===== src/rtl/ife_pkg.sv =====
// Shared types for the IFE commit sequencer: sequencer states and the default block identifier type.
package ife_pkg;

  localparam int IFE_BLOCK_ID_WIDTH = 8;

  typedef logic [IFE_BLOCK_ID_WIDTH-1:0] block_id_t;

  typedef enum logic [2:0] {
    IDLE,
    DISPATCH,
    WAIT,
    COMPARE,
    SDISPATCH,
    SWAIT,
    RETIRE
  } ife_seq_state_e;

endpackage


===== src/rtl/ife_block_queue.sv =====
// Pending-block FIFO. Occupancy comes from a registered count, so a pop never frees a slot
// for a push in the same cycle.
module ife_block_queue #(
  parameter int WIDTH = 8,
  parameter int DEPTH = 4
) (
  input  logic             clk,
  input  logic             rst,
  input  logic             push,
  input  logic [WIDTH-1:0] push_data,
  input  logic             pop,
  output logic [WIDTH-1:0] head,
  output logic             full,
  output logic             empty
);

  localparam int PW = $clog2(DEPTH);
  localparam int CW = PW + 1;

  logic [WIDTH-1:0] mem [DEPTH];
  logic [PW-1:0]    wr_ptr;
  logic [PW-1:0]    rd_ptr;
  logic [CW-1:0]    count;
  logic             do_push;
  logic             do_pop;

  assign full    = (count == CW'(DEPTH));
  assign empty   = (count == '0);
  assign do_push = push && !full;
  assign do_pop  = pop && !empty;
  assign head    = mem[rd_ptr];

  // Storage needs no reset; only the pointers define which entries are live.
  always_ff @(posedge clk) begin
    if (do_push) begin
      mem[wr_ptr] <= push_data;
    end
  end

  // Pointers wrap naturally because DEPTH is a power of two.
  always_ff @(posedge clk) begin
    if (rst) begin
      wr_ptr <= '0;
      rd_ptr <= '0;
      count  <= '0;
    end else begin
      if (do_push) begin
        wr_ptr <= wr_ptr + PW'(1);
      end
      if (do_pop) begin
        rd_ptr <= rd_ptr + PW'(1);
      end
      count <= count + CW'(do_push) - CW'(do_pop);
    end
  end

endmodule


===== src/rtl/ife_commit_sequencer.sv =====
// Dispatches queued blocks to both cores, hands finished blocks to the commit unit, and falls back
// to serial re-execution on core 0 when the results disagree or a core never finishes.
module ife_commit_sequencer
  import ife_pkg::*;
#(
  parameter int BLOCK_ID_WIDTH = 8,
  parameter int QUEUE_DEPTH    = 4,
  parameter int TIMEOUT_CYCLES = 256,
  parameter int FAIL_CNT_WIDTH = 16
) (
  input  logic                      clk,
  input  logic                      rst,
  input  logic                      blk_valid,
  input  logic [BLOCK_ID_WIDTH-1:0] blk_id,
  output logic                      blk_ready,
  output logic                      core0_start,
  output logic                      core1_start,
  output logic                      core_serial,
  output logic [BLOCK_ID_WIDTH-1:0] core_block_id,
  input  logic                      core0_done,
  input  logic                      core1_done,
  output logic                      valid_in,
  output logic [BLOCK_ID_WIDTH-1:0] block_id,
  input  logic                      commit_ok,
  input  logic                      commit_fail,
  output logic                      retire_valid,
  output logic [BLOCK_ID_WIDTH-1:0] retire_block_id,
  output logic                      retire_serial,
  output logic                      retire_error,
  output logic [FAIL_CNT_WIDTH-1:0] fail_count,
  output logic                      busy
);

  localparam int CNT_W = (TIMEOUT_CYCLES > 2) ? $clog2(TIMEOUT_CYCLES) : 1;
  localparam logic [CNT_W-1:0] TMO_LAST = CNT_W'(TIMEOUT_CYCLES - 1);

  ife_seq_state_e state, next_state;

  logic [BLOCK_ID_WIDTH-1:0] cur_id;
  logic [BLOCK_ID_WIDTH-1:0] q_head;
  logic                      q_full;
  logic                      q_empty;
  logic                      q_push;
  logic                      q_pop;
  logic                      d0, d1;
  logic                      d0_now, d1_now;
  logic [CNT_W-1:0]          tmo_cnt;
  logic                      timeout;
  logic                      ret_serial;
  logic                      ret_error;

  assign blk_ready = !q_full;
  assign q_push    = blk_valid && blk_ready;
  assign q_pop     = (state == IDLE) && !q_empty;

  ife_block_queue #(
    .WIDTH (BLOCK_ID_WIDTH),
    .DEPTH (QUEUE_DEPTH)
  ) u_queue (
    .clk       (clk),
    .rst       (rst),
    .push      (q_push),
    .push_data (blk_id),
    .pop       (q_pop),
    .head      (q_head),
    .full      (q_full),
    .empty     (q_empty)
  );

  // A done pulse counts in the cycle it arrives, so simultaneous pulses complete at once.
  assign d0_now  = d0 || core0_done;
  assign d1_now  = d1 || core1_done;
  assign timeout = (tmo_cnt == TMO_LAST);

  always_ff @(posedge clk) begin
    if (rst) begin
      state      <= IDLE;
      cur_id     <= '0;
      d0         <= 1'b0;
      d1         <= 1'b0;
      tmo_cnt    <= '0;
      fail_count <= '0;
      ret_serial <= 1'b0;
      ret_error  <= 1'b0;
    end else begin
      state <= next_state;
      if (q_pop) begin
        cur_id <= q_head;
      end
      case (state)
        DISPATCH: begin
          d0      <= 1'b0;
          d1      <= 1'b0;
          tmo_cnt <= '0;
        end
        WAIT: begin
          d0      <= d0_now;
          d1      <= d1_now;
          tmo_cnt <= tmo_cnt + CNT_W'(1);
        end
        COMPARE: begin
          ret_serial <= 1'b0;
          ret_error  <= 1'b0;
        end
        SDISPATCH: begin
          tmo_cnt <= '0;
          if (fail_count != '1) begin
            fail_count <= fail_count + FAIL_CNT_WIDTH'(1);
          end
        end
        SWAIT: begin
          tmo_cnt    <= tmo_cnt + CNT_W'(1);
          ret_serial <= 1'b1;
          ret_error  <= !core0_done;
        end
        default: ;
      endcase
    end
  end

  // A commit unit that flags both ok and fail is treated as a mismatch.
  always_comb begin
    next_state = state;
    case (state)
      IDLE:      if (!q_empty) next_state = DISPATCH;
      DISPATCH:  next_state = WAIT;
      WAIT: begin
        if (d0_now && d1_now) begin
          next_state = COMPARE;
        end else if (timeout) begin
          next_state = SDISPATCH;
        end
      end
      COMPARE:   next_state = (commit_ok && !commit_fail) ? RETIRE : SDISPATCH;
      SDISPATCH: next_state = SWAIT;
      SWAIT:     if (core0_done || timeout) next_state = RETIRE;
      RETIRE:    next_state = IDLE;
      default:   next_state = IDLE;
    endcase
  end

  assign core0_start     = (state == DISPATCH) || (state == SDISPATCH);
  assign core1_start     = (state == DISPATCH);
  assign core_serial     = (state == SDISPATCH) || (state == SWAIT);
  assign core_block_id   = (state != IDLE) ? cur_id : '0;
  assign valid_in        = (state == COMPARE);
  assign block_id        = valid_in ? cur_id : '0;
  assign retire_valid    = (state == RETIRE);
  assign retire_block_id = retire_valid ? cur_id : '0;
  assign retire_serial   = retire_valid && ret_serial;
  assign retire_error    = retire_valid && ret_error;
  assign busy            = (state != IDLE) || !q_empty;

endmodule


===== config.mk =====
export PLATFORM = asap7
export DESIGN_NAME = ife_commit_sequencer
export DESIGN_NICKNAME = d
export VERILOG_FILES = /design/src/rtl/ife_pkg.sv /design/src/rtl/ife_block_queue.sv /design/src/rtl/ife_commit_sequencer.sv
export SDC_FILE = /design/constraint.sdc
export NUM_CORES = 1
export LEC_CHECK = 0
export BUFFER_PORTS_ARGS = -buffer_cell BUFx3_ASAP7_75t_R
export CORE_MARGIN = 3
export CORE_UTILIZATION = 52
export CORNER = TC
export DETAILED_ROUTE_END_ITERATION = 16
export PLACE_DENSITY = 0.78
export REMOVE_ABC_BUFFERS = 1
export SYNTH_ARGS = -nofsm -noshare
export SYNTH_HDL_FRONTEND = slang
export SYNTH_SLANG_ARGS = --single-unit

===== constraint.sdc =====
# times in ps, capacitances in fF
create_clock -name clk -period 310 [get_ports clk]
set_input_delay 46.5 -clock clk [delete_from_list [all_inputs] [get_ports clk]]
set_output_delay 46.5 -clock clk [all_outputs]
set_load 2 [all_outputs]

==> results of run 1 <==
[placed cells by master (no fill, tap or decap), types with 2 or more instances in the layout]
cell	instances
NAND2x1	33
XOR2x2	2
AOI21x1	3
NOR2x1	41
BUFx10	2
AND3x1	11
OR3x2	2
OR2x2	9
INVx1	55
AND4x1	6
BUFx6f	8
OR4x1	7
OR3x1	18
AND3x2	3
BUFx3	92
DFFHQNx1	78
OR5x1	4
OA211x2	33
BUFx24	3
OAI21x1	8
AO21x1	33
AOI211x1	4
OAI22x1	3
AO221x1	4
NOR3x1	3
BUFx2	20
AND2x2	25
OA21x2	19
AND3x4	2
XNOR2x2	11
AND2x4	2
[layer usage]
| layer | vias up | track usage (%) | routed length, um |
|---|---|---|---|
| M1 | 1702 | - | - |
| M2 | 2259 | 11.20 | 463 |
| M3 | 208 | 11.21 | 634 |
| M4 | 55 | 1.802 | 99 |
| M5 | 0 | 2.098 | 55 |
| M6 | 0 | 0 | 0 |
| M7 | - | 0 | 0 |
[area by class of cell]
| cell class | count | area [um^2] | area share [%] |
|---|---|---|---|
| inverter | 57 | 2.624 | 3.745 |
| multi-input combinational | 291 | 29.98 | 42.77 |
| timing repair buffer | 111 | 10.06 | 14.35 |
| sequential | 78 | 22.74 | 32.45 |
| clock inverter | 1 | 0.07290 | 0.1040 |
| clock buffer | 15 | 2.449 | 3.495 |
| tap | 74 | 2.158 | 3.079 |
[state kept, by name, summed over array words and instances, names as in the netlist, 2 cells and up]
signal / cells
u_queue.mem: 32
fail_count: 16
cur_id: 8
tmo_cnt: 8
state: 3
u_queue.count: 3
u_queue.rd_ptr: 2
u_queue.wr_ptr: 2
[critical path, cell delays in order, from the launching register on]
cell and delay [ps]:
DFFHQNx1 71, AND3x2 41, BUFx6f 26, AND2x2 25, INVx1 11, BUFx3 20
[how the worst max path moves through the flow]
stage / end / slack, ps / cells after the start
4_1_cts: retire_block_id[1] / 0.1 / 5
3_3_place_gp: fail_count[2] / 20 / 5
2_1_floorplan: u_queue.count[2] / -74 / 8
6_report: busy / 0.3 / 5
3_5_place_dp: fail_count[2] / 16 / 5
5_1_grt: busy / -12 / 5
[stage by stage]
stage / setup TNS (ps) / hold WS [ps]
floorplan: -112.5 / 41.21
global placement: 0 / 56.78
detailed placement: 0 / 58.81
CTS: 0 / 7.130
global route: -106.0 / 4.743
finish: 0 / 8.980
[what timing repair did]
action	CTS	global route
hold buffers	9	0
resized for setup	16	13
pin swaps	2	6
gates cloned	2	1
setup buffers	3	10
hold endpoints to repair	35	0
endpoints found under the setup margin	22	21
[kinds of logic (layout without fill, tap and decap cells)]
family,Yosys count,after routing
AOI/OAI and AO/OA,108,108
xor gates and xnor gates,13,13
adders and majority gates,1,1
buffers and inverters,85,184
DFF,78,78
and+or+nand+nor,167,169
[power by group]
group	internal [W]	switching, W	total, W
Sequential	0.000464	0.0000724	0.000537
Clock	0.000156	0.000108	0.000264
Combinational	0.000345	0.000299	0.000645
==> results.yml, run 1 <==
status:
  run_status: "finished clean"
placed_design:
  place.gp.congestion: 0.5438
  placed_area_um2: 64.43
  preCtsSetupSlack_ps: 15.54
  post-dp-hpwl_um: 925.8
  dp.cells: 586
  port_buffers: 63
synthesis:
  synthCells: 452
  synthSimpleGateAreaFrac_pct: 26.82
  yosysUniqueCellTypes: 28
  syn_avg_cell_area_um2: 0.1252
  ys_ff_latch: 78
  synth_area_um2: 56.60
  synth_compound_area_share_pct: 20.87
  synth_top_area_share_pct: 40.19
  ys_seq_area_share_pct: 40.19
  yosysWarningCount: 1
  synth-main-ff-cell: "DFFHQNx1"
  synthAdderAreaFrac_pct: 0.3606
  ys_top_cells_by_count: "DFFHQNx1, INVx1, NOR2x1"
  synth_comb_area_leader: "simple AND/OR/NAND/NOR gates"
  synthXorXnorAreaFrac_pct: 3.684
  yosys.area.top_type: "DFFHQNx1"
  synth.most_common_cell: "DFFHQNx1"
  async_reset_ff_share_pct: 0
  synth.top_cells.by_area: "DFFHQNx1, OA211x2, NOR2x1"
cells_and_area:
  utilization_pct: 67.67
  diodes: 0
  fillerInstances: 522
  fin_nets: 564
  area_delta_synth_final_pct: 23.83
  fin_area_um2: 70.09
  layout.cells.non_filler: 627
  final_layout_size_suffix_gt1_share_pct: 43.40
critical_path:
  required_ps: 264
  critPathKind: "reg -> out"
  critPathArrivalTime_ps: 263
  r2r-start: "fail_count[4]"
  end_kind: "output port"
  startpoint: "state[1]"
  crit_fanout: 10
  rr_endpoint: "fail_count[2]"
  critPathLaunchType: "flip-flop"
  ff2ff_setup_slack_ps: 10
  rr_worst_depth: 5
routing:
  drc: 0
  ant_nets: 0
  vias: 4224
  wl_per_cell_um: 1.995
  dr.pass1.iters: 4
  first_iter_violations: 98
  via_per_inst: 6.737
  wl_um: 1251
timing:
  finalSetupViolations: 0
  max_freq_mhz: 3229
  hold_viol: 0
  finalClockSkew_ps: 6.304
  min_period_ps: 309.7
  slew_headroom_pct: 70.66
  tightest_slew_ps: 93.88
  drv_slew: 0
  finalCritPeriodShare_pct: 99.92
  rsz0062_at_grt: "yes"
  fin_ws_ps: 0.2610
clock_tree:
  root_buffer: "BUFx2"
  clk_pin_slew_worst_paths_ps: 40
  cts_max_level: 3
  cts.path.max_buffers: 2
  cts_tree: "done"
  numCtsBuffers: 9
  clock_latency_ps: 68
  cts.sinks: 78
global_route:
  grt_max_degree: 21
  grt.overflow.total: 0
  grtUsageTotal_pct: 5.437
  first_global_vias: 3836
  grt_pass1_wl_um: 1895
power_and_ir_drop:
  power_w: 0.001445
  max-vdd-ir-drop_mv: 7.799
  leakage_nw: 69.34
  p_per_area_nw_per_um2: 20620
floorplan:
  core_um2: 103.6
  start_util_pct: 54.65
  io-pin-count: 64
  die_width_um: 16.43
  rows: 37
  die_area_um2: 270.0
  die_h_um: 16.43
min_path:
  holdPathEnd: "d1"
  hold_path_depth: 4
  min_from: "core1_done"
  min_path_type: "in -> reg"
flow_run:
  cap_violations: 0
Power figures use the tool's default switching activity.
==> run 2, diff against run 1 <==
- CORE_ASPECT_RATIO: default -> 0.9
- PLACE_DENSITY: 0.78 -> 0.81
==> run 2 against run 1 <==
- non-clock buffer count shrank 25
- clock skew fell by 2.0 ps
- flip-flop and latch count stayed put
- maximum frequency rose by 2.6%
- critical path type is now reg -> reg
==> results.yml, run 2 (synthesis gave the netlist of run 1 again) <==
timing:
  hold_viol: 0
  slew_headroom_pct: 71.73
  tightest_slew_ps: 90.45
  finalSetupViolations: 0
  drv_slew: 0
  min_period_ps: 301.8
  finalClockSkew_ps: 4.301
  finalCritPeriodShare_pct: 97.35
  max_freq_mhz: 3314
  tns_ps: 0
  rsz0062_at_grt: "no"
floorplan:
  die_area_um2: 270.2
  io-pin-count: 64
  die_h_um: 15.90
  start_util_pct: 54.64
  core_um2: 103.6
  rows: 35
  die_width_um: 17.00
status:
  run_status: "finished clean"
critical_path:
  critPathKind: "reg -> reg"
  crit_top_cell: "BUFx3"
  ff2ff_setup_slack_ps: 8
  r2r-start: "state[0]"
  critPathTopFamily: "XOR/XNOR gates"
  timing.critical_path.buf_inv: 3
  required_ps: 362
  cp.depth: 8
  rr_endpoint: "tmo_cnt[3]"
  crit_fanout: 8
  rr_worst_depth: 8
  end_kind: "flip-flop"
  critPathArrivalTime_ps: 353
  crit_slowest_cell: "DFFHQNx1"
  critPathLaunchType: "flip-flop"
  max_stage_delay_ps: 57
  startpoint: "state[0]"
  critical_path.cell_chain: "BUFx3 -> BUFx6f -> BUFx3 -> NAND2x1 -> XNOR2x2 -> OR4x1 -> XOR2x2 -> AND2x2"
  crit_end: "tmo_cnt[3]"
routing:
  vias: 4060
  drc: 0
  first_iter_violations: 76
  via_per_inst: 6.801
  wl_per_cell_um: 2.000
  wl_um: 1194
  dr.pass1.iters: 4
  ant_nets: 0
cells_and_area:
  largest_register_ff_count: 32
  area_delta_synth_final_pct: 16.97
  diodes: 0
  final_common_cell: "BUFx3"
  final_cell_mix: "BUFx3, DFFHQNx1, INVx1"
  fillerInstances: 512
  fin_area_um2: 66.21
  fin_nets: 538
  final_layout_size_suffix_gt1_share_pct: 40.42
  top_register: "u_queue.mem"
  utilization_pct: 63.91
  layout.cells.non_filler: 597
  reg_top3: "u_queue.mem x32, fail_count x16"
placed_design:
  port_buffers: 63
  place.gp.congestion: 0.5513
  dp.cells: 578
  post-dp-hpwl_um: 899.1
  placed_area_um2: 63.96
global_route:
  grt-busiest-layer: "M2"
  grtUsageTotal_pct: 5.233
  grt.m2_usage_pct: 11.21
  grt.overflow.total: 0
  grt_max_degree: 27
  first_global_vias: 3712
  grt_pass1_wl_um: 1835
  m4_usage_pct: 2.289
  grtUsagem3_pct: 10.00
clock_tree:
  root_buffer: "BUFx4"
  clock_latency_ps: 64
  clk_pin_slew_worst_paths_ps: 26
  cts_max_level: 3
  cts.sinks: 78
  cts.path.max_buffers: 2
  numCtsBuffers: 9
  cts_tree: "done"
power_and_ir_drop:
  max-vdd-ir-drop_mv: 9.747
  p_per_area_nw_per_um2: 19770
  power_w: 0.001309
  leakage_nw: 63.22
flow_run:
  cap_violations: 0
min_path:
  min_path_type: "in -> reg"
[run 2: cell types whose count changed in the layout (fill, tap and decap cells not counted), moves of 2 or more]
cell	before	now
AND2x2	25	27
AND2x4	2	0
BUFx10	2	0
BUFx2	20	1
BUFx24	3	0
BUFx3	92	83
BUFx4	0	9
BUFx6f	8	3
INVx3	1	5
[run 2: how the worst min path moves through the flow]
stage              startpoint                 to  cells past startpoint  slack [ps]
4_1_cts             blk_id[4]  u_queue.mem[2][4]                      2           2
3_5_place_dp   fail_count[15]     fail_count[15]                      1          58
3_3_place_gp   fail_count[15]     fail_count[15]                      1          57
2_1_floorplan             rst     fail_count[15]                      1          41
6_report            blk_id[4]  u_queue.mem[2][4]                      2           3
5_1_grt             blk_id[4]  u_queue.mem[0][4]                      2         0.3
[run 2: area by class of cell]
cell class                      count  area, um^2  share of cell area, %
Multi-Input combinational cell    290       29.64                  44.77
Clock buffer                       11       1.108                  1.674
Clock inverter                      5      0.4082                 0.6166
Tap cell                           70       2.041                  3.083
Sequential cell                    78       22.74                  34.35
Inverter                           57       2.566                  3.876
Timing Repair Buffer               86       7.698                  11.63
[run 2: metrics by stage]
| step | hold WS, ps | worst slack (ps) |
|---|---|---|
| floorplan | 41.21 | -73.52 |
| global placement | 57.12 | 22.78 |
| detailed placement | 57.86 | 15.27 |
| CTS | 1.789 | -0.6264 |
| global route | 0.3227 | 0.1601 |
| finish | 2.882 | 8.227 |
[run 2: metal layers]
metal	vias up	routed length, um
M5	0	53
M4	46	138
M3	221	547
M7	-	0
M6	0	0
M1	1648	-
M2	2145	455
[run 2: repair_timing]
action | in CTS | in global routing
hold buffers | 0 | 0
setup buffers | 0 | 2
cloned | 1 | 0
pin swaps | 1 | 2
resized for setup | 7 | 7
setup endpoints to repair | 21 | 20
endpoints found under the hold margin | 0 | 0
[run 2: report_power, final]
group | switching, W | total, W | internal (W)
sequential | 0.0000710 | 0.000537 | 0.000466
clock | 0.000107 | 0.000176 | 0.0000688
combinational | 0.000285 | 0.000596 | 0.000311
==> run 3, diff against run 2 <==
- CORE_UTILIZATION: 52 -> 53
- CTS_BUF_LIST: default -> BUFx4_ASAP7_75t_R
- MAX_ROUTING_LAYER: default -> M5
- PLACE_DENSITY: 0.81 -> 0.76
==> run 3 against run 2 <==
- global-route usage rose by 1.6 points
- first-iteration DRC count rose by 5.3%
- die area fell by 1.2%
- cell area rose by 0.77%
- worst setup slack improved by 2.6 ps
- via count rose by 0.32%
- wire length fell by 0.50%
- register-to-register slack improved by 5 ps
- hold slack improved by 0.85 ps
- count of clock-buffer cells in the layout fell by 2
- combinational power barely moved
- critical path type is now reg -> out
- largest power group unchanged
- highest routed layer unchanged
==> results.yml, run 3 (synthesis gave the netlist of run 1 again) <==
critical_path:
  critPathKind: "reg -> out"
  rr_endpoint: "u_queue.count[2]"
  critPathArrivalTime_ps: 253
  critPathLaunchType: "flip-flop"
  ff2ff_setup_slack_ps: 14
  end_kind: "output port"
  r2r-start: "state[0]"
  required_ps: 264
  crit_fanout: 9
  rr_worst_depth: 8
routing:
  wl_per_cell_um: 1.970
  first_iter_violations: 80
  ant_nets: 0
  dr.pass1.iters: 4
  drc: 0
  via_per_inst: 6.755
  vias: 4073
  wl_um: 1188
cells_and_area:
  diodes: 0
  fillerInstances: 552
  top_register: "u_queue.mem"
  fin_nets: 545
  largest_register_ff_count: 32
  final_cell_mix: "BUFx3, DFFHQNx1, INVx1"
  reg_top3: "u_queue.mem x32, fail_count x16"
  utilization_pct: 65.05
  final_layout_size_suffix_gt1_share_pct: 40.90
  area_delta_synth_final_pct: 17.88
  final_common_cell: "BUFx3"
timing:
  fin_ws_ps: 10.83
  tns_ps: 0
  worst_hold_slack_ps: 3.732
  drv_slew: 0
  finalClockSkew_ps: 4.524
  tightest_slew_ps: 97.05
  finalSetupViolations: 0
  max_freq_mhz: 3343
  rsz0062_at_grt: "no"
  hold_viol: 0
  finalCritPeriodShare_pct: 96.51
  min_period_ps: 299.2
  slew_headroom_pct: 69.67
clock_tree:
  cts.path.max_buffers: 2
  cts_max_level: 3
  root_buffer: "BUFx4"
  clk_pin_slew_worst_paths_ps: 25
  clock_latency_ps: 64
  cts_tree: "done"
  numCtsBuffers: 9
  cts.sinks: 78
global_route:
  grtUsageTotal_pct: 6.839
  grt_max_degree: 27
  first_global_vias: 3636
  grt_pass1_wl_um: 1816
  grt.overflow.total: 0
power_and_ir_drop:
  max-vdd-ir-drop_mv: 9.718
  p_per_area_nw_per_um2: 19520
  leakage_nw: 64.04
floorplan:
  die_h_um: 15.80
  rows: 35
  die_area_um2: 266.9
  die_width_um: 16.89
  start_util_pct: 55.18
  core_um2: 102.6
  io-pin-count: 64
placed_design:
  preCtsSetupSlack_ps: 15.47
  post-dp-hpwl_um: 889.1
  port_buffers: 63
  place.gp.congestion: 0.5834
flow_run:
  cap_violations: 0
min_path:
  holdPathEnd: "u_queue.mem[2][1]"
  min_path_type: "in -> reg"
  hold_path_depth: 2
  min_from: "blk_id[1]"
status:
  run_status: "finished clean"
==> run 3: cell count changes in the layout (fill, tap and decap cells not counted) <==
| cell | change |
|---|---|
| INVx5 | +1 |
| INVx4 | -1 |
| NOR2x2 | -1 |
| BUFx3 | +2 |
| BUFx2 | +3 |
| BUFx4f | -1 |
| INVx3 | +1 |
| NOR2x1 | +1 |
| AND3x4 | +1 |
==> run 3: worst max path at each step <==
stage | start | slack [ps] | end
finish | state[0] | 11 | retire_block_id[7]
floorplan | state[2] | -74 | u_queue.count[2]
global placement | state[2] | 24 | u_queue.count[2]
global route | state[0] | 0.001 | retire_block_id[3]
CTS | state[0] | 2 | retire_block_id[7]
detailed placement | state[2] | 15 | u_queue.count[2]
==> run 3: metal layers <==
metal | vias up | routed length, um | GRT usage (%)
M1 | 1663 | - | -
M2 | 2174 | 446 | 11.18
M3 | 192 | 564 | 10.35
M4 | 44 | 132 | 2.400
M5 | 0 | 45 | 1.646
M6 | 0 | 0 | -
M7 | - | 0 | -
==> run 3: report_power, final <==
part / internal [W] / total [W] / leakage [nW] / switching [W]
clock network: 0.0000609 / 0.000167 / 1.59 / 0.000107
logic: 0.000312 / 0.000598 / 45.0 / 0.000286
registers: 0.000466 / 0.000537 / 17.5 / 0.0000714
==> run 3: through the flow <==
stage	total power [W]	std cells	area [um^2]
after floorplan	0.0009981	424	54.51
after global placement	0.001124	581	64.22
after detailed placement	0.001129	581	64.22
after CTS	0.001295	597	66.02
after global routing	0.001348	603	66.72
final	0.001302	603	66.72
==> run 3: critical path, stage by stage, from the launching register on <==
cell      delay [ps]
DFFHQNx1          61
BUFx6f            26
INVx6             11
OR3x2             52
NOR2x1            15
BUFx3             21
==> run 3: area by class of cell <==
class,count,area [um^2],share of cell area [%]
clock inverters,6,0.4666,0.6993
clock buffers,9,0.9185,1.377
flip-flops and latches,78,22.74,34.09
well taps,70,2.041,3.059
inverters,57,2.595,3.890
multi-input cells,291,29.79,44.65
repair buffers,92,8.165,12.24
==> run 3: what timing repair did <==
item	CTS	global route
resized for setup	10	6
setup endpoints to repair	21	20
cloned	1	1
hold buffers	0	4
endpoints found under the hold margin	0	5
pin swaps	1	2
setup buffers	0	1
